The PDK used here is ASAP7 with modified .lib files: the timing, capacitance and power values were changed, while the .lef, .gds and wire RC files are unchanged. All results below are for the modified .lib, and differ from what the original PDK gives.

==> src/rtl/at_resp_parser.sv <==
`timescale 1ns/1ps
// at_resp_parser
// Consumes the uart_rx byte stream from the ESP32, assembles CR/LF-terminated
// lines and classifies the final result line of an AT command as OK,
// ERROR/FAIL or timeout. The AT-command sequencer arms the parser after it
// issues a command and waits for one of the result ticks.
//
// Ports:
//   clk           in   system clock
//   reset         in   asynchronous active-low reset
//   rx_done_tick  in   one-cycle strobe, rx_data valid in that cycle
//   rx_data       in   [7:0] received byte
//   arm           in   one-cycle request to start waiting for a response
//   busy          out  high while waiting for a response
//   ok_tick       out  one-cycle pulse, "OK" line received while waiting
//   error_tick    out  one-cycle pulse, "ERROR" or "FAIL" line received while waiting
//   timeout_tick  out  one-cycle pulse, no result within TIMEOUT_CYCLES of arm
//   prompt_tick   out  one-cycle pulse, '>' data prompt received while waiting
//   last_resp     out  [1:0] held result: 00 none, 01 ok, 10 error, 11 timeout
//
// Build option:
//   AT_PROMPT_DETECT_EN  when defined, a '>' at line length 0 while waiting
//                        ends the wait with prompt_tick (CIPSEND prompt).
//                        When undefined, prompt_tick is constant 0 and '>'
//                        is an ordinary character.
//
// States:
//   IDLE | not waiting; lines are still assembled but never reported
//   WAIT | armed; first OK / ERROR / FAIL / prompt / timeout ends the wait

module at_resp_parser #(
    parameter int LINE_MAX       = 16,
    parameter int TIMEOUT_CYCLES = 100000000
) (
    input  logic       clk,
    input  logic       reset,
    input  logic       rx_done_tick,
    input  logic [7:0] rx_data,
    input  logic       arm,
    output logic       busy,
    output logic       ok_tick,
    output logic       error_tick,
    output logic       timeout_tick,
    output logic       prompt_tick,
    output logic [1:0] last_resp
);

    localparam int LEN_W     = $clog2(LINE_MAX + 1);
    localparam int TMR_W     = $clog2(TIMEOUT_CYCLES + 1);
    // Only the first five bytes can ever take part in a match ("ERROR" is
    // the longest keyword); later bytes just advance the length count.
    localparam int CMP_BYTES = 5;

    localparam logic [LEN_W-1:0] LEN_MAX  = LEN_W'(LINE_MAX);
    localparam logic [TMR_W-1:0] TMR_MAX  = '1;
    // The arm edge is the first of the TIMEOUT_CYCLES clocks, so the tick is
    // registered when the in-WAIT count reaches TIMEOUT_CYCLES-1.
    localparam logic [TMR_W-1:0] TMR_LAST = TMR_W'(TIMEOUT_CYCLES - 1);

    localparam logic [7:0] CH_CR = 8'h0D;
    localparam logic [7:0] CH_LF = 8'h0A;

    typedef enum logic {
        IDLE = 1'b0,
        WAIT = 1'b1
    } state_t;

    state_t           state, state_nxt;
    logic [TMR_W-1:0] timer, timer_nxt;
    logic [1:0]       last_nxt;
    logic             ok_nxt, err_nxt, to_nxt, pr_nxt;
    logic             line_clr;

    logic [7:0]       line_buf [CMP_BYTES];
    logic [LEN_W-1:0] len, len_base, len_nxt;
    logic             ovf, ovf_nxt;
    logic             store_en;

    logic             is_cr, is_lf;
    logic             line_end, line_ok, line_err, prompt_hit;

    assign is_cr = (rx_data == CH_CR);
    assign is_lf = (rx_data == CH_LF);

    // A completed, non-empty, non-overflowed line is a match candidate.
    assign line_end = rx_done_tick && is_lf && (len != '0) && !ovf;

    assign line_ok  = line_end && (len == LEN_W'(2))
                      && (line_buf[0] == 8'h4F) && (line_buf[1] == 8'h4B);

    assign line_err = line_end && (
                         ((len == LEN_W'(5))
                          && (line_buf[0] == 8'h45) && (line_buf[1] == 8'h52)
                          && (line_buf[2] == 8'h52) && (line_buf[3] == 8'h4F)
                          && (line_buf[4] == 8'h52))
                      || ((len == LEN_W'(4))
                          && (line_buf[0] == 8'h46) && (line_buf[1] == 8'h41)
                          && (line_buf[2] == 8'h49) && (line_buf[3] == 8'h4C)));

`ifdef AT_PROMPT_DETECT_EN
    assign prompt_hit = (state == WAIT) && rx_done_tick
                        && (rx_data == 8'h3E) && (len == '0);
`else
    assign prompt_hit = 1'b0;
`endif

    always_ff @(posedge clk or negedge reset) begin
        if (!reset) begin
            state        <= IDLE;
            timer        <= '0;
            last_resp    <= 2'b00;
            ok_tick      <= 1'b0;
            error_tick   <= 1'b0;
            timeout_tick <= 1'b0;
            prompt_tick  <= 1'b0;
        end else begin
            state        <= state_nxt;
            timer        <= timer_nxt;
            last_resp    <= last_nxt;
            ok_tick      <= ok_nxt;
            error_tick   <= err_nxt;
            timeout_tick <= to_nxt;
            prompt_tick  <= pr_nxt;
        end
    end

    always_comb begin
        state_nxt = state;
        timer_nxt = timer;
        last_nxt  = last_resp;
        ok_nxt    = 1'b0;
        err_nxt   = 1'b0;
        to_nxt    = 1'b0;
        pr_nxt    = 1'b0;
        line_clr  = 1'b0;
        case (state)
            IDLE: begin
                if (arm) begin
                    state_nxt = WAIT;
                    timer_nxt = '0;
                    last_nxt  = 2'b00;
                    line_clr  = 1'b1;
                end
            end
            WAIT: begin
                timer_nxt = (timer == TMR_MAX) ? timer : timer + 1'b1;
                // Priority: a line result beats a timeout landing on the same edge.
                if (line_ok) begin
                    ok_nxt    = 1'b1;
                    last_nxt  = 2'b01;
                    state_nxt = IDLE;
                end else if (line_err) begin
                    err_nxt   = 1'b1;
                    last_nxt  = 2'b10;
                    state_nxt = IDLE;
                end else if (prompt_hit) begin
                    pr_nxt    = 1'b1;
                    last_nxt  = 2'b01;
                    state_nxt = IDLE;
                end else if (timer_nxt >= TMR_LAST) begin
                    to_nxt    = 1'b1;
                    last_nxt  = 2'b11;
                    state_nxt = IDLE;
                end
            end
            default: state_nxt = IDLE;
        endcase
    end

    assign busy = (state == WAIT);

    // Line assembly. Arm discards any partial line first, so a byte arriving
    // on the arm cycle lands at index 0 of the fresh line.
    always_comb begin
        len_base = line_clr ? '0 : len;
        len_nxt  = len_base;
        ovf_nxt  = line_clr ? 1'b0 : ovf;
        store_en = 1'b0;
        if (rx_done_tick && !prompt_hit && !is_cr) begin
            if (is_lf) begin
                len_nxt = '0;
                ovf_nxt = 1'b0;
            end else if (len_base == LEN_MAX) begin
                ovf_nxt = 1'b1;
            end else begin
                store_en = 1'b1;
                len_nxt  = len_base + 1'b1;
            end
        end
    end

    always_ff @(posedge clk or negedge reset) begin
        if (!reset) begin
            len <= '0;
            ovf <= 1'b0;
            for (int i = 0; i < CMP_BYTES; i++) begin
                line_buf[i] <= 8'h00;
            end
        end else begin
            len <= len_nxt;
            ovf <= ovf_nxt;
            for (int i = 0; i < CMP_BYTES; i++) begin
                if (store_en && (len_base == LEN_W'(i))) begin
                    line_buf[i] <= rx_data;
                end
            end
        end
    end

endmodule

==> config.mk <==
export PLATFORM = asap7
export DESIGN_NAME = at_resp_parser
export DESIGN_NICKNAME = d
export VERILOG_FILES = /design/src/rtl/at_resp_parser.sv
export SDC_FILE = /design/constraint.sdc
export NUM_CORES = 1
export LEC_CHECK = 0
export ABC_AREA = 1
export ABC_CLOCK_PERIOD_IN_PS = 1570
export BUFFER_PORTS_ARGS = -buffer_cell BUFx2_ASAP7_75t_R
export CORE_UTILIZATION = 40
export CORNER = WC
export CTS_CLUSTER_DIAMETER = 30
export DETAILED_ROUTE_END_ITERATION = 7
export SLEW_MARGIN = 15
export SYNTH_ARGS = -nofsm -noshare
export SYNTH_HDL_FRONTEND = slang
export SYNTH_SLANG_ARGS = --single-unit
export WC_NLDM_LIB_FILES = /design/modified/asap7sc7p5t_AO_RVT_SS_nldm_211120.lib /design/modified/asap7sc7p5t_INVBUF_RVT_SS_nldm_220122.lib /design/modified/asap7sc7p5t_OA_RVT_SS_nldm_211120.lib /design/modified/asap7sc7p5t_SIMPLE_RVT_SS_nldm_211120.lib /design/modified/asap7sc7p5t_SEQ_RVT_SS_nldm_220123.lib
==> constraint.sdc <==
# times in ps, capacitances in fF
create_clock -name clk -period 1570 [get_ports clk]
set_clock_uncertainty 10 [all_clocks]
set_input_delay 78.5 -clock clk [delete_from_list [all_inputs] [get_ports clk]]
set_output_delay 78.5 -clock clk [all_outputs]
set_load 2 [all_outputs]
==> asap7_excerpts/config.mk <==
# From asap7/config.mk (excerpt)
# A value set with ?= is a default, which the design's own settings replace.
export DONT_USE_CELLS          = *x1p*_ASAP7* *xp*_ASAP7*
export DONT_USE_CELLS          += SDF* ICG*
export IO_PLACER_H             ?= M4
export IO_PLACER_V             ?= M5
export MIN_ROUTING_LAYER       ?= M2
export MIN_CLK_ROUTING_LAYER   ?= M4
export MAX_ROUTING_LAYER       ?= M7
==> asap7_excerpts/tech.lef <==
# From asap7/lef/asap7_tech_1x_201209.lef (excerpt)
LAYER M1
  TYPE ROUTING ;
  DIRECTION VERTICAL ;
  PITCH 0.036 ;
  WIDTH 0.018 ;
END M1
LAYER M2
  TYPE ROUTING ;
  DIRECTION HORIZONTAL ;
  WIDTH 0.018 ;
  PITCH 0.045 0.036 ;
END M2
LAYER M3
  TYPE ROUTING ;
  DIRECTION VERTICAL ;
  PITCH 0.036 ;
  WIDTH 0.018 ;
END M3
LAYER M4
  TYPE ROUTING ;
  DIRECTION HORIZONTAL ;
  PITCH 0.048 ;
  WIDTH 0.024 ;
END M4
LAYER M5
  TYPE ROUTING ;
  DIRECTION VERTICAL ;
  PITCH 0.048 ;
  WIDTH 0.024 ;
END M5
LAYER M6
  TYPE ROUTING ;
  DIRECTION HORIZONTAL ;
  PITCH 0.064 ;
  WIDTH 0.032 ;
END M6
LAYER M7
  TYPE ROUTING ;
  DIRECTION VERTICAL ;
  PITCH 0.064 ;
  WIDTH 0.032 ;
  TYPE ROUTING ;
  DIRECTION VERTICAL ;
END M7
# From asap7/lef/asap7sc7p5t_28_R_1x_220121a.lef (excerpt)
SITE asap7sc7p5t
  CLASS CORE ;
  SIZE 0.054 BY 0.270 ;
END asap7sc7p5t
==> asap7_excerpts/setRC.tcl <==
# From asap7/setRC.tcl (excerpt)
# kohm/um and fF/um, for estimates until the routed wires are extracted.
set_layer_rc -layer M2 -resistance 4.62311E-02 -capacitance 1.84542E-01
set_layer_rc -layer M3 -resistance 3.63251E-02 -capacitance 1.53955E-01
set_layer_rc -layer M4 -resistance 2.03083E-02 -capacitance 1.89434E-01
set_layer_rc -layer M5 -resistance 1.93005E-02 -capacitance 1.71593E-01
set_layer_rc -layer M6 -resistance 1.18619E-02 -capacitance 1.76146E-01
set_layer_rc -layer M7 -resistance 1.25311E-02 -capacitance 1.47030E-01
set_wire_rc -signal -resistance 3.23151E-02 -capacitance 1.73323E-01
set_wire_rc -clock -resistance 5.13971E-02 -capacitance 1.44549E-01
==> asap7_excerpts/modified/cells.lib <==
/* modified .lib (not the original values) */
/* An excerpt, not the whole library; the values are the modified ones that the flow read. It holds,
   for a selection of cell families, the type with the most instances after synthesis of run 1. Some
   cells of the worst setup path after layout of run 1 are included. Some of that path's arcs have
   their delay table, with only the index points near the path's slews and loads. Further tables are
   examples, with their first few index points only. Units and nominal conditions, the same in each
   file, are given once. Other cells, attributes and tables are omitted. */
/* /design/modified/asap7sc7p5t_AO_RVT_SS_nldm_211120.lib (modified) */
library (asap7sc7p5t_AO_RVT_SS_nldm_211120) {
  delay_model : table_lookup;
  capacitive_load_unit (1,ff);
  leakage_power_unit : "1pW";
  time_unit : "1ps";
  voltage_unit : "1V";
  input_threshold_pct_fall : 50;
  input_threshold_pct_rise : 50;
  nom_voltage : 0.63;
  output_threshold_pct_fall : 50;
  output_threshold_pct_rise : 50;
  slew_lower_threshold_pct_fall : 10;
  slew_lower_threshold_pct_rise : 10;
  slew_upper_threshold_pct_fall : 90;
  slew_upper_threshold_pct_rise : 90;
  lu_table_template (delay_template_7x7_x1) {
    variable_1 : input_net_transition;
    variable_2 : total_output_net_capacitance;
  }
  power_lut_template (power_template_7x7_x1) {
    variable_1 : input_transition_time;
    variable_2 : total_output_net_capacitance;
  }
  cell (AO21x1_ASAP7_75t_R) {
    area : 0.08748;
    leakage_power () {
      value : 1659.39;
    }
    pin (Y) {
      direction : output;
      function : "(A1 * A2) + (B)";
      max_capacitance : 46.08;
      internal_power () {
        related_pin : "B";
        when : "(!A1 * !A2)";
        rise_power (power_template_7x7_x1) {
          index_1 ("5, 10");
          index_2 ("0.72, 1.44, 2.88");
          values ( \
            "0.0916498, 0.0946564, 0.0969541", \
            "0.088995, 0.0921179, 0.0946327" \
          );
        }
      }
    }
    pin (A1) {
      direction : input;
      capacitance : 0.41675;
    }
    pin (A2) {
      direction : input;
      capacitance : 0.427884;
    }
    pin (B) {
      direction : input;
      capacitance : 0.428604;
    }
  }
  cell (AOI21x1_ASAP7_75t_R) {
    area : 0.11664;
    pin (Y) {
      direction : output;
      function : "(!A1 * !B) + (!A2 * !B)";
      max_capacitance : 23.04;
      timing () {
        related_pin : "A2";
        timing_sense : negative_unate;
        timing_type : combinational;
        cell_rise (delay_template_7x7_x1) {
          index_1 ("20, 40, 80");
          index_2 ("2.88, 5.76");
          values ( \
            "37.5834, 58.5936", \
            "43.3764, 64.3962", \
            "53.4117, 76.2598" \
          );
        }
      }
    }
    pin (A1) {
      direction : input;
      capacitance : 0.833855;
    }
    pin (A2) {
      direction : input;
      capacitance : 0.717135;
    }
    pin (B) {
      direction : input;
      capacitance : 0.863743;
    }
  }
}
/* /design/modified/asap7sc7p5t_INVBUF_RVT_SS_nldm_220122.lib (modified) */
library (asap7sc7p5t_INVBUF_RVT_SS_nldm_211120) {
  lu_table_template (delay_template_7x7_x1) {
    variable_1 : input_net_transition;
    variable_2 : total_output_net_capacitance;
  }
  power_lut_template (power_template_7x7_x1) {
    variable_1 : input_transition_time;
    variable_2 : total_output_net_capacitance;
  }
  cell (BUFx2_ASAP7_75t_R) {
    area : 0.0729;
    leakage_power () {
      value : 1150.4;
    }
    pin (Y) {
      direction : output;
      function : "A";
      max_capacitance : 92.16;
      timing () {
        related_pin : "A";
        timing_sense : positive_unate;
        timing_type : combinational;
        cell_rise (delay_template_7x7_x1) {
          index_1 ("5, 10");
          index_2 ("1.44, 2.88");
          values ( \
            "23.4308, 28.5166", \
            "25.252, 30.3606" \
          );
        }
      }
      internal_power () {
        related_pin : "A";
        rise_power (power_template_7x7_x1) {
          index_1 ("5, 10");
          index_2 ("1.44, 2.88, 5.76");
          values ( \
            "0.149258, 0.156056, 0.161377", \
            "0.147195, 0.153765, 0.159142" \
          );
        }
      }
    }
    pin (A) {
      direction : input;
      capacitance : 0.400135;
    }
  }
  cell (INVx1_ASAP7_75t_R) {
    area : 0.04374;
    leakage_power () {
      value : 572.798;
    }
    pin (Y) {
      direction : output;
      function : "!A";
      max_capacitance : 46.08;
      timing () {
        related_pin : "A";
        timing_sense : negative_unate;
        timing_type : combinational;
        cell_rise (delay_template_7x7_x1) {
          index_1 ("40, 80");
          index_2 ("1.44, 2.88");
          values ( \
            "38.0932, 52.4062", \
            "51.1221, 70.8921" \
          );
        }
      }
    }
    pin (A) {
      direction : input;
      capacitance : 0.463013;
    }
  }
}
/* /design/modified/asap7sc7p5t_OA_RVT_SS_nldm_211120.lib (modified) */
library (asap7sc7p5t_OA_RVT_SS_nldm_211120) {
  lu_table_template (delay_template_7x7_x1) {
    variable_1 : input_net_transition;
    variable_2 : total_output_net_capacitance;
  }
  cell (OAI21x1_ASAP7_75t_R) {
    area : 0.11664;
    leakage_power () {
      value : 1431.91;
    }
    pin (Y) {
      direction : output;
      function : "(!A1 * !A2) + (!B)";
      max_capacitance : 46.08;
      timing () {
        related_pin : "A2";
        timing_sense : negative_unate;
        timing_type : combinational;
        cell_rise (delay_template_7x7_x1) {
          index_1 ("40, 80");
          index_2 ("0.72, 1.44, 2.88");
          values ( \
            "33.8335, 41.5556, 55.6724", \
            "41.93, 51.6696, 68.4059" \
          );
        }
      }
    }
    pin (A1) {
      direction : input;
      capacitance : 1.06937;
    }
    pin (A2) {
      direction : input;
      capacitance : 0.909342;
    }
    pin (B) {
      direction : input;
      capacitance : 1.21426;
    }
  }
}
/* /design/modified/asap7sc7p5t_SIMPLE_RVT_SS_nldm_211120.lib (modified) */
library (asap7sc7p5t_SIMPLE_RVT_SS_nldm_211120) {
  lu_table_template (delay_template_7x7_x1) {
    variable_1 : input_net_transition;
    variable_2 : total_output_net_capacitance;
  }
  cell (AND2x2_ASAP7_75t_R) {
    area : 0.08748;
    leakage_power () {
      value : 1693.85;
    }
    pin (Y) {
      direction : output;
      function : "(A * B)";
      max_capacitance : 92.16;
    }
    pin (A) {
      direction : input;
      capacitance : 0.416171;
    }
    pin (B) {
      direction : input;
      capacitance : 0.456061;
    }
  }
  cell (AND3x1_ASAP7_75t_R) {
    area : 0.08748;
    pin (Y) {
      direction : output;
      function : "(A * B * C)";
      max_capacitance : 46.08;
      timing () {
        related_pin : "A";
        timing_sense : positive_unate;
        timing_type : combinational;
        cell_fall (delay_template_7x7_x1) {
          index_1 ("10, 20, 40");
          index_2 ("5.76, 11.52");
          values ( \
            "52.5872, 83.5539", \
            "56.519, 87.4818", \
            "63.2436, 94.3449" \
          );
        }
      }
    }
    pin (A) {
      direction : input;
      capacitance : 0.510261;
    }
    pin (B) {
      direction : input;
      capacitance : 0.475354;
    }
    pin (C) {
      direction : input;
      capacitance : 0.474619;
    }
  }
  cell (NAND2x1_ASAP7_75t_R) {
    area : 0.08748;
    leakage_power () {
      value : 1101.49;
    }
    pin (Y) {
      direction : output;
      function : "(!A) + (!B)";
      max_capacitance : 46.08;
    }
    pin (A) {
      direction : input;
      capacitance : 0.924899;
    }
    pin (B) {
      direction : input;
      capacitance : 0.924444;
    }
  }
  cell (NAND2x2_ASAP7_75t_R) {
    area : 0.1458;
    pin (Y) {
      direction : output;
      function : "(!A) + (!B)";
      max_capacitance : 92.16;
      timing () {
        related_pin : "A";
        timing_sense : negative_unate;
        timing_type : combinational;
        cell_rise (delay_template_7x7_x1) {
          index_1 ("80, 160");
          index_2 ("11.52, 23.04");
          values ( \
            "92.0913, 137.489", \
            "125.371, 174.603" \
          );
        }
      }
    }
    pin (A) {
      direction : input;
      capacitance : 1.79122;
    }
    pin (B) {
      direction : input;
      capacitance : 1.91095;
    }
  }
  cell (NOR2x1_ASAP7_75t_R) {
    area : 0.08748;
    leakage_power () {
      value : 743.892;
    }
    pin (Y) {
      direction : output;
      function : "(!A * !B)";
      max_capacitance : 46.08;
      timing () {
        related_pin : "A";
        timing_sense : negative_unate;
        timing_type : combinational;
        cell_fall (delay_template_7x7_x1) {
          index_1 ("40, 80, 160, 320");
          index_2 ("0.72, 1.44, 2.88");
          values ( \
            "39.9832, 47.9029, 60.7727", \
            "55.0641, 65.7084, 83.1417", \
            "76.5881, 91.2747, 115.796", \
            "108.106, 127.967, 161.294" \
          );
        }
      }
    }
    pin (A) {
      direction : input;
      capacitance : 0.921401;
    }
    pin (B) {
      direction : input;
      capacitance : 0.936541;
    }
  }
  cell (OR2x2_ASAP7_75t_R) {
    area : 0.08748;
    leakage_power () {
      value : 1949.85;
    }
    pin (Y) {
      direction : output;
      function : "(A) + (B)";
      max_capacitance : 92.16;
      timing () {
        related_pin : "A";
        timing_sense : positive_unate;
        timing_type : combinational;
        cell_rise (delay_template_7x7_x1) {
          index_1 ("5, 10, 20");
          index_2 ("1.44, 2.88");
          values ( \
            "28.36, 34.1287", \
            "30.4073, 36.1705", \
            "34.2863, 40.0347" \
          );
        }
      }
    }
    pin (A) {
      direction : input;
      capacitance : 0.345315;
    }
    pin (B) {
      direction : input;
      capacitance : 0.355379;
    }
  }
  cell (TIEHIx1_ASAP7_75t_R) {
    area : 0.04374;
    leakage_power () {
      value : 0.767394;
    }
    pin (H) {
      direction : output;
      function : "1";
    }
  }
  cell (XOR2x2_ASAP7_75t_R) {
    area : 0.16038;
    leakage_power () {
      value : 1810.34;
    }
    pin (Y) {
      direction : output;
      function : "(A * !B) + (!A * B)";
      max_capacitance : 92.16;
      timing () {
        related_pin : "A";
        timing_sense : positive_unate;
        timing_type : combinational;
        when : "!B";
        cell_rise (delay_template_7x7_x1) {
          index_1 ("5, 10, 20");
          index_2 ("1.44, 2.88, 5.76");
          values ( \
            "52.8065, 62.5669, 79.3841", \
            "55.1349, 64.8745, 81.6798", \
            "59.146, 68.8853, 85.6635" \
          );
        }
      }
    }
    pin (A) {
      direction : input;
      capacitance : 0.618496;
    }
    pin (B) {
      direction : input;
      capacitance : 0.657844;
    }
  }
}
/* /design/modified/asap7sc7p5t_SEQ_RVT_SS_nldm_220123.lib (modified) */
library (asap7sc7p5t_SEQ_RVT_SS_nldm_220123) {
  lu_table_template (delay_template_7x7) {
    variable_1 : input_net_transition;
    variable_2 : total_output_net_capacitance;
  }
  power_lut_template (passive_power_template_7x1) {
    variable_1 : input_transition_time;
  }
  cell (DFFASRHQNx1_ASAP7_75t_R) {
    area : 0.37908;
    leakage_power () {
      value : 2162.37;
    }
    pin (QN) {
      direction : output;
      function : "IQN";
      max_capacitance : 46.08;
      timing () {
        related_pin : "CLK";
        timing_sense : non_unate;
        timing_type : rising_edge;
        cell_rise (delay_template_7x7) {
          index_1 ("20, 40, 80");
          index_2 ("2.88, 5.76");
          values ( \
            "93.3706, 113.676", \
            "99.6668, 119.98", \
            "109.588, 129.901" \
          );
        }
      }
    }
    pin (CLK) {
      direction : input;
      capacitance : 0.386244;
      internal_power () {
        when : "(!D * !RESETN * !SETN * !QN)";
        rise_power (passive_power_template_7x1) {
          index_1 ("5, 10");
          values ( \
            "0.161324, 0.160129" \
          );
        }
      }
    }
    pin (D) {
      direction : input;
      capacitance : 0.469752;
    }
    pin (RESETN) {
      direction : input;
      capacitance : 0.626582;
    }
    pin (SETN) {
      direction : input;
      capacitance : 0.913505;
    }
    ff (IQN,IQNN) {
      clear : "!SETN";
      clocked_on : "CLK";
      next_state : "!D";
      preset : "!RESETN";
    }
  }
}
# results with the modified .lib
Cells and area after synthesis of run 1, for the excerpt's cell types
{"cell_type": "INVx1", "count": 91, "total_area_um2": 3.980}
{"cell_type": "DFFASRHQNx1", "count": 79, "total_area_um2": 29.947}
{"cell_type": "BUFx2", "count": 68, "total_area_um2": 4.957}
{"cell_type": "AO21x1", "count": 53, "total_area_um2": 4.636}
{"cell_type": "NOR2x1", "count": 53, "total_area_um2": 4.636}
{"cell_type": "AND2x2", "count": 50, "total_area_um2": 4.374}
{"cell_type": "AND3x1", "count": 45, "total_area_um2": 3.937}
{"cell_type": "AOI21x1", "count": 34, "total_area_um2": 3.966}
{"cell_type": "NAND2x1", "count": 18, "total_area_um2": 1.575}
{"cell_type": "OAI21x1", "count": 10, "total_area_um2": 1.166}
{"cell_type": "XOR2x2", "count": 4, "total_area_um2": 0.642}
{"cell_type": "OR2x2", "count": 3, "total_area_um2": 0.262}
{"cell_type": "NAND2x2", "count": 1, "total_area_um2": 0.146}
{"cell_type": "TIEHIx1", "count": 1, "total_area_um2": 0.044}
{"cell_type": "types not in the excerpt (19)", "count": 92, "total_area_um2": 11.314}
{"cell_type": "total", "count": 602, "total_area_um2": 75.583}

Slew, load and delay along the final worst setup path of run 1
Extracted parasitics: loads include the wires, and delays are computed at the effective capacitance, not at the whole load.
{"block": "layout_path_start", "path_kind": "reg-to-reg", "launch_clk_at_ps": 86.0}
{"cell_type": "DFFASRHQNx1", "pins": "CLK to QN", "edges": "rise to rise", "input_wire_delay_ps": 0.0, "input_slew_ps": 36.1, "fanout": 5, "load_fF": 5.20, "cell_delay_ps": 114.6, "t_out_ps": 200.6}
{"cell_type": "NOR2x1", "pins": "A to Y", "edges": "rise to fall", "input_wire_delay_ps": 0.6, "input_slew_ps": 87.8, "fanout": 1, "load_fF": 0.57, "cell_delay_ps": 54.8, "t_out_ps": 256.0}
{"cell_type": "AND2x2", "pins": "B to Y", "edges": "fall to fall", "input_wire_delay_ps": 0.0, "input_slew_ps": 50.9, "fanout": 4, "load_fF": 2.16, "cell_delay_ps": 51.4, "t_out_ps": 307.4}
{"cell_type": "AND3x1", "pins": "A to Y", "edges": "fall to fall", "input_wire_delay_ps": 0.1, "input_slew_ps": 22.5, "fanout": 13, "load_fF": 11.34, "cell_delay_ps": 86.1, "t_out_ps": 393.6}
{"cell_type": "NAND2x2", "pins": "A to Y", "edges": "fall to rise", "input_wire_delay_ps": 2.6, "input_slew_ps": 139.5, "fanout": 17, "load_fF": 16.80, "cell_delay_ps": 137.8, "t_out_ps": 533.9}
{"cell_type": "AOI21x1", "pins": "A1 to Y", "edges": "rise to fall", "input_wire_delay_ps": 2.6, "input_slew_ps": 189.3, "fanout": 1, "load_fF": 0.70, "cell_delay_ps": 44.7, "t_out_ps": 581.1}
{"cell_type": "INVx1", "pins": "A to Y", "edges": "fall to rise", "input_wire_delay_ps": 0.1, "input_slew_ps": 52.8, "fanout": 2, "load_fF": 1.79, "cell_delay_ps": 46.1, "t_out_ps": 627.3}
{"cell_type": "AOI211x1", "pins": "A2 to Y", "edges": "rise to fall", "input_wire_delay_ps": 0.1, "input_slew_ps": 56.2, "fanout": 2, "load_fF": 2.19, "cell_delay_ps": 58.6, "t_out_ps": 686.0}
{"cell_type": "NAND3x1", "pins": "C to Y", "edges": "fall to rise", "input_wire_delay_ps": 0.1, "input_slew_ps": 75.5, "fanout": 1, "load_fF": 1.10, "cell_delay_ps": 57.6, "t_out_ps": 743.7}
{"cell_type": "NAND2x1", "pins": "B to Y", "edges": "rise to fall", "input_wire_delay_ps": 0.1, "input_slew_ps": 58.1, "fanout": 1, "load_fF": 1.09, "cell_delay_ps": 27.9, "t_out_ps": 771.7}
{"cell_type": "AOI21x1", "pins": "A2 to Y", "edges": "fall to rise", "input_wire_delay_ps": 0.1, "input_slew_ps": 31.1, "fanout": 5, "load_fF": 4.22, "cell_delay_ps": 50.3, "t_out_ps": 822.2}
{"cell_type": "AOI21x1", "pins": "A2 to Y", "edges": "rise to fall", "input_wire_delay_ps": 0.5, "input_slew_ps": 83.1, "fanout": 2, "load_fF": 1.94, "cell_delay_ps": 37.6, "t_out_ps": 860.3}
{"cell_type": "OAI21x1", "pins": "A2 to Y", "edges": "fall to rise", "input_wire_delay_ps": 0.1, "input_slew_ps": 51.0, "fanout": 1, "load_fF": 0.62, "cell_delay_ps": 34.9, "t_out_ps": 895.3}
{"block": "layout_path_end", "t_arrival_ps": 895.4, "t_required_ps": 1616.6, "slack_ps": 721.2}

# results with the modified .lib
==> flow_metrics.env, run 1 <==
export IMPL_status="finished clean"
export IMPL_crit_arrival_ps=895
export IMPL_grt_max_degree=42
export IMPL_synth_top_area_share_pct=39.6
export IMPL_cts_setup_buffers=0
export IMPL_drive_gt1_share_pct=17.1
export IMPL_vdd_ir_drop_max_mv=0.548
export IMPL_hold_viol=0
export IMPL_grt_pass1_vias=4619
export IMPL_ys_seq_area_share_pct=39.6
export IMPL_core_um2=185
export IMPL_p_leak_nw=574
export IMPL_synthArstFlopShare_pct=100
export IMPL_path_cells="NOR2x1 -> AND2x2 -> AND3x1 -> NAND2x2 -> AOI21x1 -> INVx1 -> AOI211x1 -> NAND3x1 -> NAND2x1 -> AOI21x1 -> AOI21x1 -> OAI21x1"
export IMPL_antenna_left=0
export IMPL_crit_type="register to register"
export IMPL_utilization_pct=43.6
export IMPL_grt_ovfl_total=0
export IMPL_routed_via_density=6.78
export IMPL_dieArea_um2=248
export IMPL_final_nets=650
export IMPL_postSynthAreaPerCell_um2=0.126
export IMPL_fmax_ghz=1.18
export IMPL_drt_first_pass_iters=4
export IMPL_area_growth_pct=6.75
export IMPL_cp_required_ps=1617
export IMPL_p_per_area_nw_per_um2=1930
export IMPL_period_needed_ps=849
export IMPL_synth_area_um2=75.6
export IMPL_fp_dieW_um=15.7
export IMPL_critPathTopFamily="simple AND/OR/NAND/NOR gates"
export IMPL_num_vias=5039
export IMPL_synth_top_cell_by_area="DFFASRHQNx1"
export IMPL_startpoint_type="register"
export IMPL_tightest_slew_ps=227
export IMPL_drc=0
export IMPL_cts_buffer_depth=2
export IMPL_grt_total_usage_pct=7.48
export IMPL_synthCells=602
export IMPL_fin_area_um2=80.7
export IMPL_synth_seq_cells=79
export IMPL_portBuffers=17
export IMPL_clk_pin_slew_ps=38
export IMPL_relSlewSlack_pct=29.1
export IMPL_finalSetupViolCount=0
export IMPL_ys_types=33
export IMPL_wire_per_inst_um=1.99
export IMPL_yosysWarnings=1
export IMPL_clk_latency_ps=87
export IMPL_min_path_type="input pin to asynchronous set/reset pin"
export IMPL_drt_total_wl_mm=1.48
export IMPL_cts_hold_fix_buffers=0
export IMPL_tns_ps=0
export IMPL_rsz0062_at_grt="false"
export IMPL_dieHeight_um=15.7
export IMPL_cts_buffers=9
export IMPL_placed_area_um2=78.0
export IMPL_ctsResizeCount=0
export IMPL_cts_tree="built"
export IMPL_gp_congestion=0.606
export IMPL_drt_iter0_markers=79
export IMPL_maxCapViolCount=0
export IMPL_cts_htree_levels=3
export IMPL_post_route_period_util_pct=54.1
export IMPL_cpPeakStageDelay_ps=138
export IMPL_post_dp_hpwl_mm=1.09
export IMPL_rows=50
export IMPL_synth_area_leaders="DFFASRHQNx1 (40%), BUFx2 (6.6%), AO21x1 (6.1%)"
export IMPL_cts_num_sinks=79
export IMPL_end_kind="register"
export IMPL_grt_pass1_wl_mm=2.36
export IMPL_cts_root_buf="BUFx4"
export IMPL_initial_core_util_pct=40.8
export IMPL_finalMaxSlewViolations=0
export IMPL_cp_common_cell="AOI21x1"
export IMPL_cp_num_buf_inv=1
export IMPL_cp_max_fo=17
export IMPL_yosys_most_used_dff="DFFASRHQNx1"
export IMPL_io_pins=19
export IMPL_cp_slowest_cell="NAND2x2"
export IMPL_antenna_cells=0
[cells in the final DEF (no fill, tap or decap), types with 14 or more instances in the layout]
cell type / n
NAND2x1: 18
AND3x1: 45
DFFASRHQNx1: 79
AOI21x1: 34
NOR2x1: 53
AND2x2: 50
AND4x1: 18
AO22x1: 14
BUFx2: 16
TIEHIx1: 79
INVx1: 90
AO21x1: 53
[cell usage after synthesis, types with 5 or more instances]
library cell	count
AO21x1	53
AND4x1	18
AND2x2	50
DFFASRHQNx1	79
AND5x1	7
OAI21x1	10
OA21x2	5
NAND2x1	18
OAI22x1	7
INVx1	91
AO32x1	5
NOR2x1	53
NAND3x1	8
AND3x1	45
AO22x1	14
AOI21x1	34
BUFx2	68
[flip-flops by register name, indices dropped and copies added, names as in the netlist]
signal and count:
line_buf 40, timer 27, len 5, last_resp 2, busy 1, error_tick 1, ok_tick 1, ovf 1
timeout_tick 1
[layer usage]
layer	global-route usage, %	wire length (um)	share of wire (%)
M2	17.2	598	40
M3	15.6	762	51
M4	1.64	95	6.4
M5	1.83	23	1.6
M6	0	0	0
M7	0	0	0
[final timing paths]
kind                                     startpoint                       end  slack, ps  cells past startpoint
setup / recovery              timer[18]$_DFFE_PN0P_  last_resp[1]$_DFFE_PN0P_        721                     12
hold / removal                                reset      timer[5]$_DFFE_PN0P_          2                      1
setup reg to reg              timer[18]$_DFFE_PN0P_  last_resp[1]$_DFFE_PN0P_        721                     12
hold reg to reg            line_buf[31]$_DFFE_PN0P_  line_buf[31]$_DFFE_PN0P_         66                      1
max in group asynchronous                     reset  line_buf[29]$_DFFE_PN0P_       1371                      2
min in group clk                         rx_data[7]  line_buf[39]$_DFFE_PN0P_         25                      2
[cells by family after synthesis]
logic type	after synthesis	synth area share, %
AO/OA/AOI/OAI	136	20.0
XOR/XNOR	4	0.849
buffers and inverters	167	12.7
flip-flops	79	39.6
other	2	0.116
AND/OR/NAND/NOR	214	26.7
[worst reg2reg max path: stages (launching register included)]
cell and delay, ps:
DFFASRHQNx1 115, NOR2x1 55, AND2x2 51, AND3x1 86
NAND2x2 140, AOI21x1 47, INVx1 46, AOI211x1 59
NAND3x1 58, NAND2x1 28, AOI21x1 50, AOI21x1 38
OAI21x1 35
[per-stage QoR]
stage / cells / hold slack [ps] / setup slack, ps / total power [mW]
5_1_grt: 743 / 0.986 / 681 / 0.162
2_1_floorplan: 680 / 42.8 / 873 / 0.127
3_3_place_gp: 727 / 67.3 / 752 / 0.121
3_5_place_dp: 727 / 67.4 / 725 / 0.121
4_1_cts: 743 / 2.42 / 721 / 0.156
6_report: 743 / 1.69 / 721 / 0.156
[final cells by class]
cell class / count / area, um^2
tie cells: 80 / 3.50
fillers: 959 / 104
clock inverters: 4 / 1.14
inverters: 95 / 4.26
flip-flops and latches: 79 / 29.9
clock buffers: 12 / 1.56
multi-input cells: 354 / 35.9
repair buffers: 19 / 1.43
well taps: 100 / 2.92
[power breakdown]
group	internal [mW]	switching (mW)	leakage [nW]
clock network	0.0174	0.0171	24.4
logic	0.0313	0.0274	456
registers	0.0484	0.0137	93.6
total	0.0970	0.0582	574
Note: power is estimated with default switching activity, not from simulation.
==> inputs of run 2 (changes only) <==
--- a/config.mk
+++ b/config.mk
@@ -6,7 +6,7 @@
 export NUM_CORES = 1
 export LEC_CHECK = 0
 export ABC_AREA = 1
-export ABC_CLOCK_PERIOD_IN_PS = 1570
+export ABC_CLOCK_PERIOD_IN_PS = 800
 export BUFFER_PORTS_ARGS = -buffer_cell BUFx2_ASAP7_75t_R
 export CORE_UTILIZATION = 40
 export CORNER = WC
==> constraint.sdc (replaced) <==
# times in ps, capacitances in fF
create_clock -name clk -period 800 [get_ports clk]
set_clock_uncertainty 10 [all_clocks]
set_input_delay 40 -clock clk [delete_from_list [all_inputs] [get_ports clk]]
set_output_delay 40 -clock clk [all_outputs]
set_load 2 [all_outputs]
# results with the modified .lib
==> run 2 against run 1 <==
Cell area increased by 1.0%. Maximum frequency increased by 12%. Global-route usage hardly changed. Core utilization up 0.45 points. Via count is 2.1% higher. Flip-flop and latch count unchanged. Die area did not move. Cell count rose by 2.2%. Critical path depth up 3. Highest routed layer unchanged. Register-to-register slack lost 680 ps. Hold slack better by 3.2 ps.
==> flow_metrics.env, run 2 (same netlist as run 1, synthesis figures left out) <==
export IMPL_grt_max_degree=56
export IMPL_maxCapViolCount=0
export IMPL_final_cell_mix="INVx1 (91), DFFASRHQNx1 (79), TIEHIx1 (79)"
export IMPL_routed_via_density=6.78
export IMPL_grt_ovfl_total=0
export IMPL_tightest_slew_ps=233
export IMPL_placed_area_um2=78.3
export IMPL_relSlewSlack_pct=27.1
export IMPL_cts_tree="built"
export IMPL_critPathTopFamily="simple AND/OR/NAND/NOR gates"
export IMPL_fin_area_um2=81.5
export IMPL_drt_total_wl_mm=1.48
export IMPL_min_path_type="input pin to asynchronous set/reset pin"
export IMPL_p_per_area_nw_per_um2=3680
export IMPL_period_needed_ps=760
export IMPL_post_place_ws_ps=50.4
export IMPL_portBuffers=17
export IMPL_largest_reg_flops=40
export IMPL_antenna_cells=0
export IMPL_routed_wl_m3_um=743
export IMPL_fp_dieW_um=15.7
export IMPL_vdd_ir_drop_max_mv=1.04
export IMPL_route_m4_wl_um=109
export IMPL_rows=50
export IMPL_tns_ps=0
export IMPL_grt_total_usage_pct=7.52
export IMPL_clk_pin_slew_ps=37
export IMPL_gp_congestion=0.592
export IMPL_p_leak_nw=586
export IMPL_wl_m2_um=583
export IMPL_cts_root_buf="BUFx4"
export IMPL_layoutNonFillerInstCount=759
export IMPL_cpPeakStageDelay_ps=105
export IMPL_setup_slack_ps=39.9
export IMPL_cts_buffer_depth=2
export IMPL_place_inst=731
export IMPL_grt_pass1_wl_mm=2.38
export IMPL_layout_commonest_cell="INVx1"
export IMPL_status="finished clean"
export IMPL_rsz0062_at_grt="false"
export IMPL_cp_slowest_cell="DFFASRHQNx1"
export IMPL_core_um2=185
export IMPL_drt_iter0_markers=122
export IMPL_end_kind="register"
export IMPL_finalMaxSlewViolations=0
export IMPL_finalSetupViolCount=0
export IMPL_cts_num_sinks=79
export IMPL_cts_htree_levels=3
export IMPL_startpoint_type="register"
export IMPL_cts_buffers=9
export IMPL_hold_viol=0
export IMPL_io_pins=19
export IMPL_cp_common_cell="AND2x4"
export IMPL_fmax_ghz=1.32
export IMPL_dieHeight_um=15.7
export IMPL_cp_required_ps=846
export IMPL_antenna_left=0
export IMPL_ctsResizeCount=0
export IMPL_post_dp_hpwl_mm=1.09
export IMPL_clk_latency_ps=88
export IMPL_crit_type="register to register"
export IMPL_reg_largest_list="line_buf (40), timer (27), len (5)"
export IMPL_initial_core_util_pct=40.8
export IMPL_num_vias=5144
export IMPL_wire_per_inst_um=1.94
export IMPL_crit_arrival_ps=806
export IMPL_cp_num_buf_inv=2
export IMPL_largest_register="line_buf"
export IMPL_cp_max_fo=10
export IMPL_dieArea_um2=248
export IMPL_drt_first_pass_iters=4
export IMPL_drive_gt1_share_pct=19.0
export IMPL_drc=0
export IMPL_final_nets=666
export IMPL_path_cells="NOR2x2 -> AND2x4 -> AND2x4 -> AND2x4 -> NAND2x2 -> BUFx3 -> AO21x1 -> OAI21x1 -> NAND2x1 -> NAND3x1 -> NAND2x1 -> AOI21x1 -> AOI21x1 -> INVx2 -> OAI21x1"
export IMPL_grt_pass1_vias=4738
export IMPL_post_route_period_util_pct=95.0
export IMPL_area_growth_pct=7.85
-- run 2: cell count changes in the layout (fill, tap and decap cells not counted), moves of 2 or more --
cell	delta
BUFx2	+10
BUFx3	+5
CKINVDCx5p33	-2
INVx5	+3
-- run 2: through the flow --
step / hold slack [ps] / total power [mW] / utilization, %
global placement: 49.0 / 0.237 / 42.3
global route: 4.99 / 0.314 / 44.0
detailed placement: 50.0 / 0.238 / 42.3
floorplan: 4.29 / 0.249 / -
CTS: 5.93 / 0.300 / 43.9
finish: 4.92 / 0.300 / 44.0
-- run 2: final cells by class --
cell class | instances | area (um^2)
fillers | 943 | 104
multi-input cells | 354 | 35.9
flip-flops and latches | 79 | 29.9
inverters | 95 | 4.24
tie cells | 80 | 3.50
well taps | 100 | 2.92
repair buffers | 35 | 2.71
clock buffers | 10 | 1.18
clock inverters | 6 | 1.08
-- run 2: timing repair --
action	CTS	global route
setup buffers	0	0
hold buffers	10	0
setup endpoints to repair	0	0
endpoints found under the hold margin	44	0
-- run 2: report_power, final --
part           internal, mW  total [mW]  switching (mW)
Combinational        0.0621       0.117          0.0541
Clock                0.0278      0.0618          0.0340
Sequential           0.0949       0.122          0.0266
-- run 2: layer usage --
metal	part of all wire [%]	GRT usage (%)	up-vias
M1	-	-	1956
M2	40	17.0	2901
M3	50	15.5	251
M6	0	0	0
M7	0	0	-
M4	7.4	1.88	36
M5	2.6	2.17	0
-- run 2: path summary, 6_finish.rpt --
kind / endpoint / cells after the start / start / slack (ps)
worst max-delay path: last_resp[1]$_DFFE_PN0P_ / 15 / timer[1]$_DFFE_PN0P_ / 40
worst min-delay path: timer[5]$_DFFE_PN0P_ / 3 / reset / 5
worst max register to register: last_resp[1]$_DFFE_PN0P_ / 15 / timer[1]$_DFFE_PN0P_ / 40
worst min register to register: line_buf[31]$_DFFE_PN0P_ / 1 / line_buf[31]$_DFFE_PN0P_ / 68
max in group asynchronous: line_buf[37]$_DFFE_PN0P_ / 3 / reset / 694
min in group clk: line_buf[7]$_DFFE_PN0P_ / 3 / rx_data[7] / 9
-- run 2: worst reg2reg max path, delay by kind of cell (launching register included) --
kind | cells | stage delay, ps
compound gates | 5 | 175
simple gates | 8 | 356
buf+inv | 2 | 82
flops | 1 | 105
==> inputs of run 3 (changes only) <==
--- a/config.mk
+++ b/config.mk
@@ -6,7 +6,7 @@
 export NUM_CORES = 1
 export LEC_CHECK = 0
 export ABC_AREA = 1
-export ABC_CLOCK_PERIOD_IN_PS = 800
+export ABC_CLOCK_PERIOD_IN_PS = 737
 export BUFFER_PORTS_ARGS = -buffer_cell BUFx2_ASAP7_75t_R
 export CORE_UTILIZATION = 40
 export CORNER = WC
==> constraint.sdc (replaced) <==
# times in ps, capacitances in fF
create_clock -name clk -period 737 [get_ports clk]
set_clock_uncertainty 10 [all_clocks]
set_input_delay 36.85 -clock clk [delete_from_list [all_inputs] [get_ports clk]]
set_output_delay 36.85 -clock clk [all_outputs]
set_load 2 [all_outputs]
# results with the modified .lib
==> run 3 against run 2 <==
The run now ends with negative hold slack unresolved. Sequential power is 7% higher. First-iteration DRC count is 9.0% lower. Total power is 11% higher. Global-route usage is 0.13 points lower. Non-clock buffer count is 14 higher. Flip-flop and latch count stayed put. Combinational power is 16% higher.
==> flow_metrics.env, run 3 (same netlist as run 1, synthesis figures left out) <==
export IMPL_hold_viol=1
export IMPL_grt_pass1_vias=4857
export IMPL_fin_hold_ws_ps=-0.0350
export IMPL_finalSetupViolCount=0
export IMPL_nFillCells=957
export IMPL_setup_slack_ps=28.1
export IMPL_cts_num_sinks=79
export IMPL_utilization_pct=44.9
export IMPL_path_cells="NOR2x2 -> AND2x4 -> AND2x4 -> AND2x4 -> BUFx4f -> AND3x1 -> XOR2x2 -> AND2x2 -> AOI21x1 -> NAND2x1 -> AOI21x1 -> AOI21x1 -> OAI21x1"
export IMPL_cp_slowest_cell="DFFASRHQNx1"
export IMPL_fmax_ghz=1.41
export IMPL_drt_iter0_markers=111
export IMPL_post_place_ws_ps=-9.61
export IMPL_layout_commonest_cell="INVx1"
export IMPL_cp_num_buf_inv=1
export IMPL_status="finished with violations"
export IMPL_post_route_period_util_pct=96.2
export IMPL_largest_reg_flops=40
export IMPL_post_dp_hpwl_mm=1.08
export IMPL_reg_largest_list="line_buf (40), timer (27), len (5)"
export IMPL_vdd_ir_drop_max_mv=1.04
export IMPL_drt_first_pass_iters=4
export IMPL_tns_ps=0
export IMPL_largest_register="line_buf"
export IMPL_final_cell_mix="INVx1 (89), DFFASRHQNx1 (79), TIEHIx1 (79)"
export IMPL_cp_required_ps=784
export IMPL_portBuffers=17
export IMPL_num_vias=5188
export IMPL_p_int_uw=209
export IMPL_maxCapViolCount=0
export IMPL_rsz0062_at_grt="false"
export IMPL_final_nets=681
export IMPL_placed_area_um2=79.1
export IMPL_cts_tree="built"
export IMPL_p_leak_nw=608
export IMPL_crit_arrival_ps=756
export IMPL_startpoint_type="register"
export IMPL_area_growth_pct=9.88
export IMPL_switching_share_pct=37.1
export IMPL_wl_m2_um=568
export IMPL_p_clk_share_pct=20.1
export IMPL_grt_total_usage_pct=7.38
export IMPL_crit_type="register to register"
export IMPL_io_pins=19
export IMPL_cpPeakStageDelay_ps=105
export IMPL_dieHeight_um=15.7
export IMPL_wire_per_inst_um=1.89
export IMPL_violations="negative hold slack"
export IMPL_cts_buffers=9
export IMPL_place_inst=740
export IMPL_route_m4_wl_um=104
export IMPL_end_kind="register"
export IMPL_ff2ff_path_depth=13
export IMPL_dieArea_um2=248
export IMPL_min_path_type="input pin to asynchronous set/reset pin"
export IMPL_routed_via_density=6.70
export IMPL_critPathTopFamily="simple AND/OR/NAND/NOR gates"
export IMPL_cts_buffer_depth=2
export IMPL_clk_latency_ps=88
export IMPL_initial_core_util_pct=40.8
export IMPL_fp_dieW_um=15.7
export IMPL_finalMaxSlewViolations=0
export IMPL_r2r_slack_ps=28
export IMPL_core_um2=185
export IMPL_reg2reg_from="timer[3]$_DFFE_PN0P_"
export IMPL_p_per_area_nw_per_um2=4010
export IMPL_relSlewSlack_pct=30.5
export IMPL_grt_ovfl_total=0
export IMPL_seq_area_um2=29.9
export IMPL_routed_wl_m3_um=753
export IMPL_grt_max_degree=55
export IMPL_p_total_uw=333
export IMPL_gp_congestion=0.573
export IMPL_combinationalPowerShare_pct=40.8
export IMPL_cts_htree_levels=3
export IMPL_cts_root_buf="BUFx4"
export IMPL_period_needed_ps=709
export IMPL_tightest_slew_ps=222
export IMPL_grt_pass1_wl_mm=2.35
export IMPL_drive_gt1_share_pct=21.4
export IMPL_drc=0
export IMPL_rows=50
export IMPL_pwr_share_seq_pct=39.1
export IMPL_antenna_cells=0
export IMPL_switchingPower_uw=123
export IMPL_antenna_left=0
export IMPL_fin_area_um2=83.0
export IMPL_layoutNonFillerInstCount=774
export IMPL_clk_pin_slew_ps=35
export IMPL_multi_input_area_um2=36.2
export IMPL_drt_total_wl_mm=1.46
export IMPL_r2r_end="last_resp[1]$_DFFE_PN0P_"
export IMPL_cp_max_fo=16
-- run 3: cell count changes in the layout (fill, tap and decap cells not counted), moves of 2 or more --
cell,previous run,this run
BUFx3,8,22
BUFx4f,1,3
CKINVDCx5p33,0,2
CKINVDCx6p67,2,0
INVx1,91,89
INVx2,3,5
INVx5,3,1
NOR2x1,53,51
NOR2x2,3,5
-- run 3: power groups by stage --
stage               logic (mW)  registers, mW  clock network, mW
floorplan                0.143          0.127                  0
global placement         0.128          0.131                  0
detailed placement       0.129          0.132                  0
CTS                      0.131          0.130             0.0682
global route             0.143          0.132             0.0715
finish                   0.136          0.130             0.0669
-- run 3: what timing repair did --
item | in CTS | in global routing
endpoints found under the setup margin | 2 | 3
gates cloned | 0 | 1
pin swaps | 1 | 3
endpoints found under the hold margin | 73 | 0
hold buffers | 9 | 0
setup buffers | 1 | 7
resized for setup | 0 | 5
-- run 3: cell type report --
type	count	share of cell area (%)
sequential	79	36.1
tap	100	3.51
timing repair buffer	49	4.83
clock buffer	12	1.70
multi-input combinational	355	43.5
clock inverter	4	1.00
tie	80	4.21
inverter	95	5.14
-- run 3: worst max-delay path by stage --
stage	from	to	slack, ps	cells after the start
2_1_floorplan	timer[1]$_DFFE_PN0P_	last_resp[0]$_DFFE_PN0P_	40	15
3_3_place_gp	timer[1]$_DFFE_PN0P_	last_resp[0]$_DFFE_PN0P_	7	13
3_5_place_dp	timer[1]$_DFFE_PN0P_	last_resp[1]$_DFFE_PN0P_	-10	15
4_1_cts	timer[3]$_DFFE_PN0P_	last_resp[1]$_DFFE_PN0P_	5	13
5_1_grt	timer[20]$_DFFE_PN0P_	last_resp[0]$_DFFE_PN0P_	2	13
6_report	timer[3]$_DFFE_PN0P_	last_resp[1]$_DFFE_PN0P_	28	13
-- run 3: worst reg2reg max path: stages (launching register included) --
cell	delay [ps]
DFFASRHQNx1	105
NOR2x2	44
AND2x4	51
AND2x4	42
AND2x4	40
BUFx4f	44
AND3x1	56
XOR2x2	76
AND2x2	40
AOI21x1	23
NAND2x1	26
AOI21x1	49
AOI21x1	39
OAI21x1	35
-- run 3: routing by layer --
layer / up-vias / global-route usage [%] / part of all wire [%]
M1: 1987 / - / -
M2: 2932 / 16.6 / 39
M3: 243 / 15.5 / 51
M4: 26 / 1.47 / 7.1
M5: 0 / 2.36 / 2.6
M6: 0 / 0 / 0
M7: - / 0 / 0
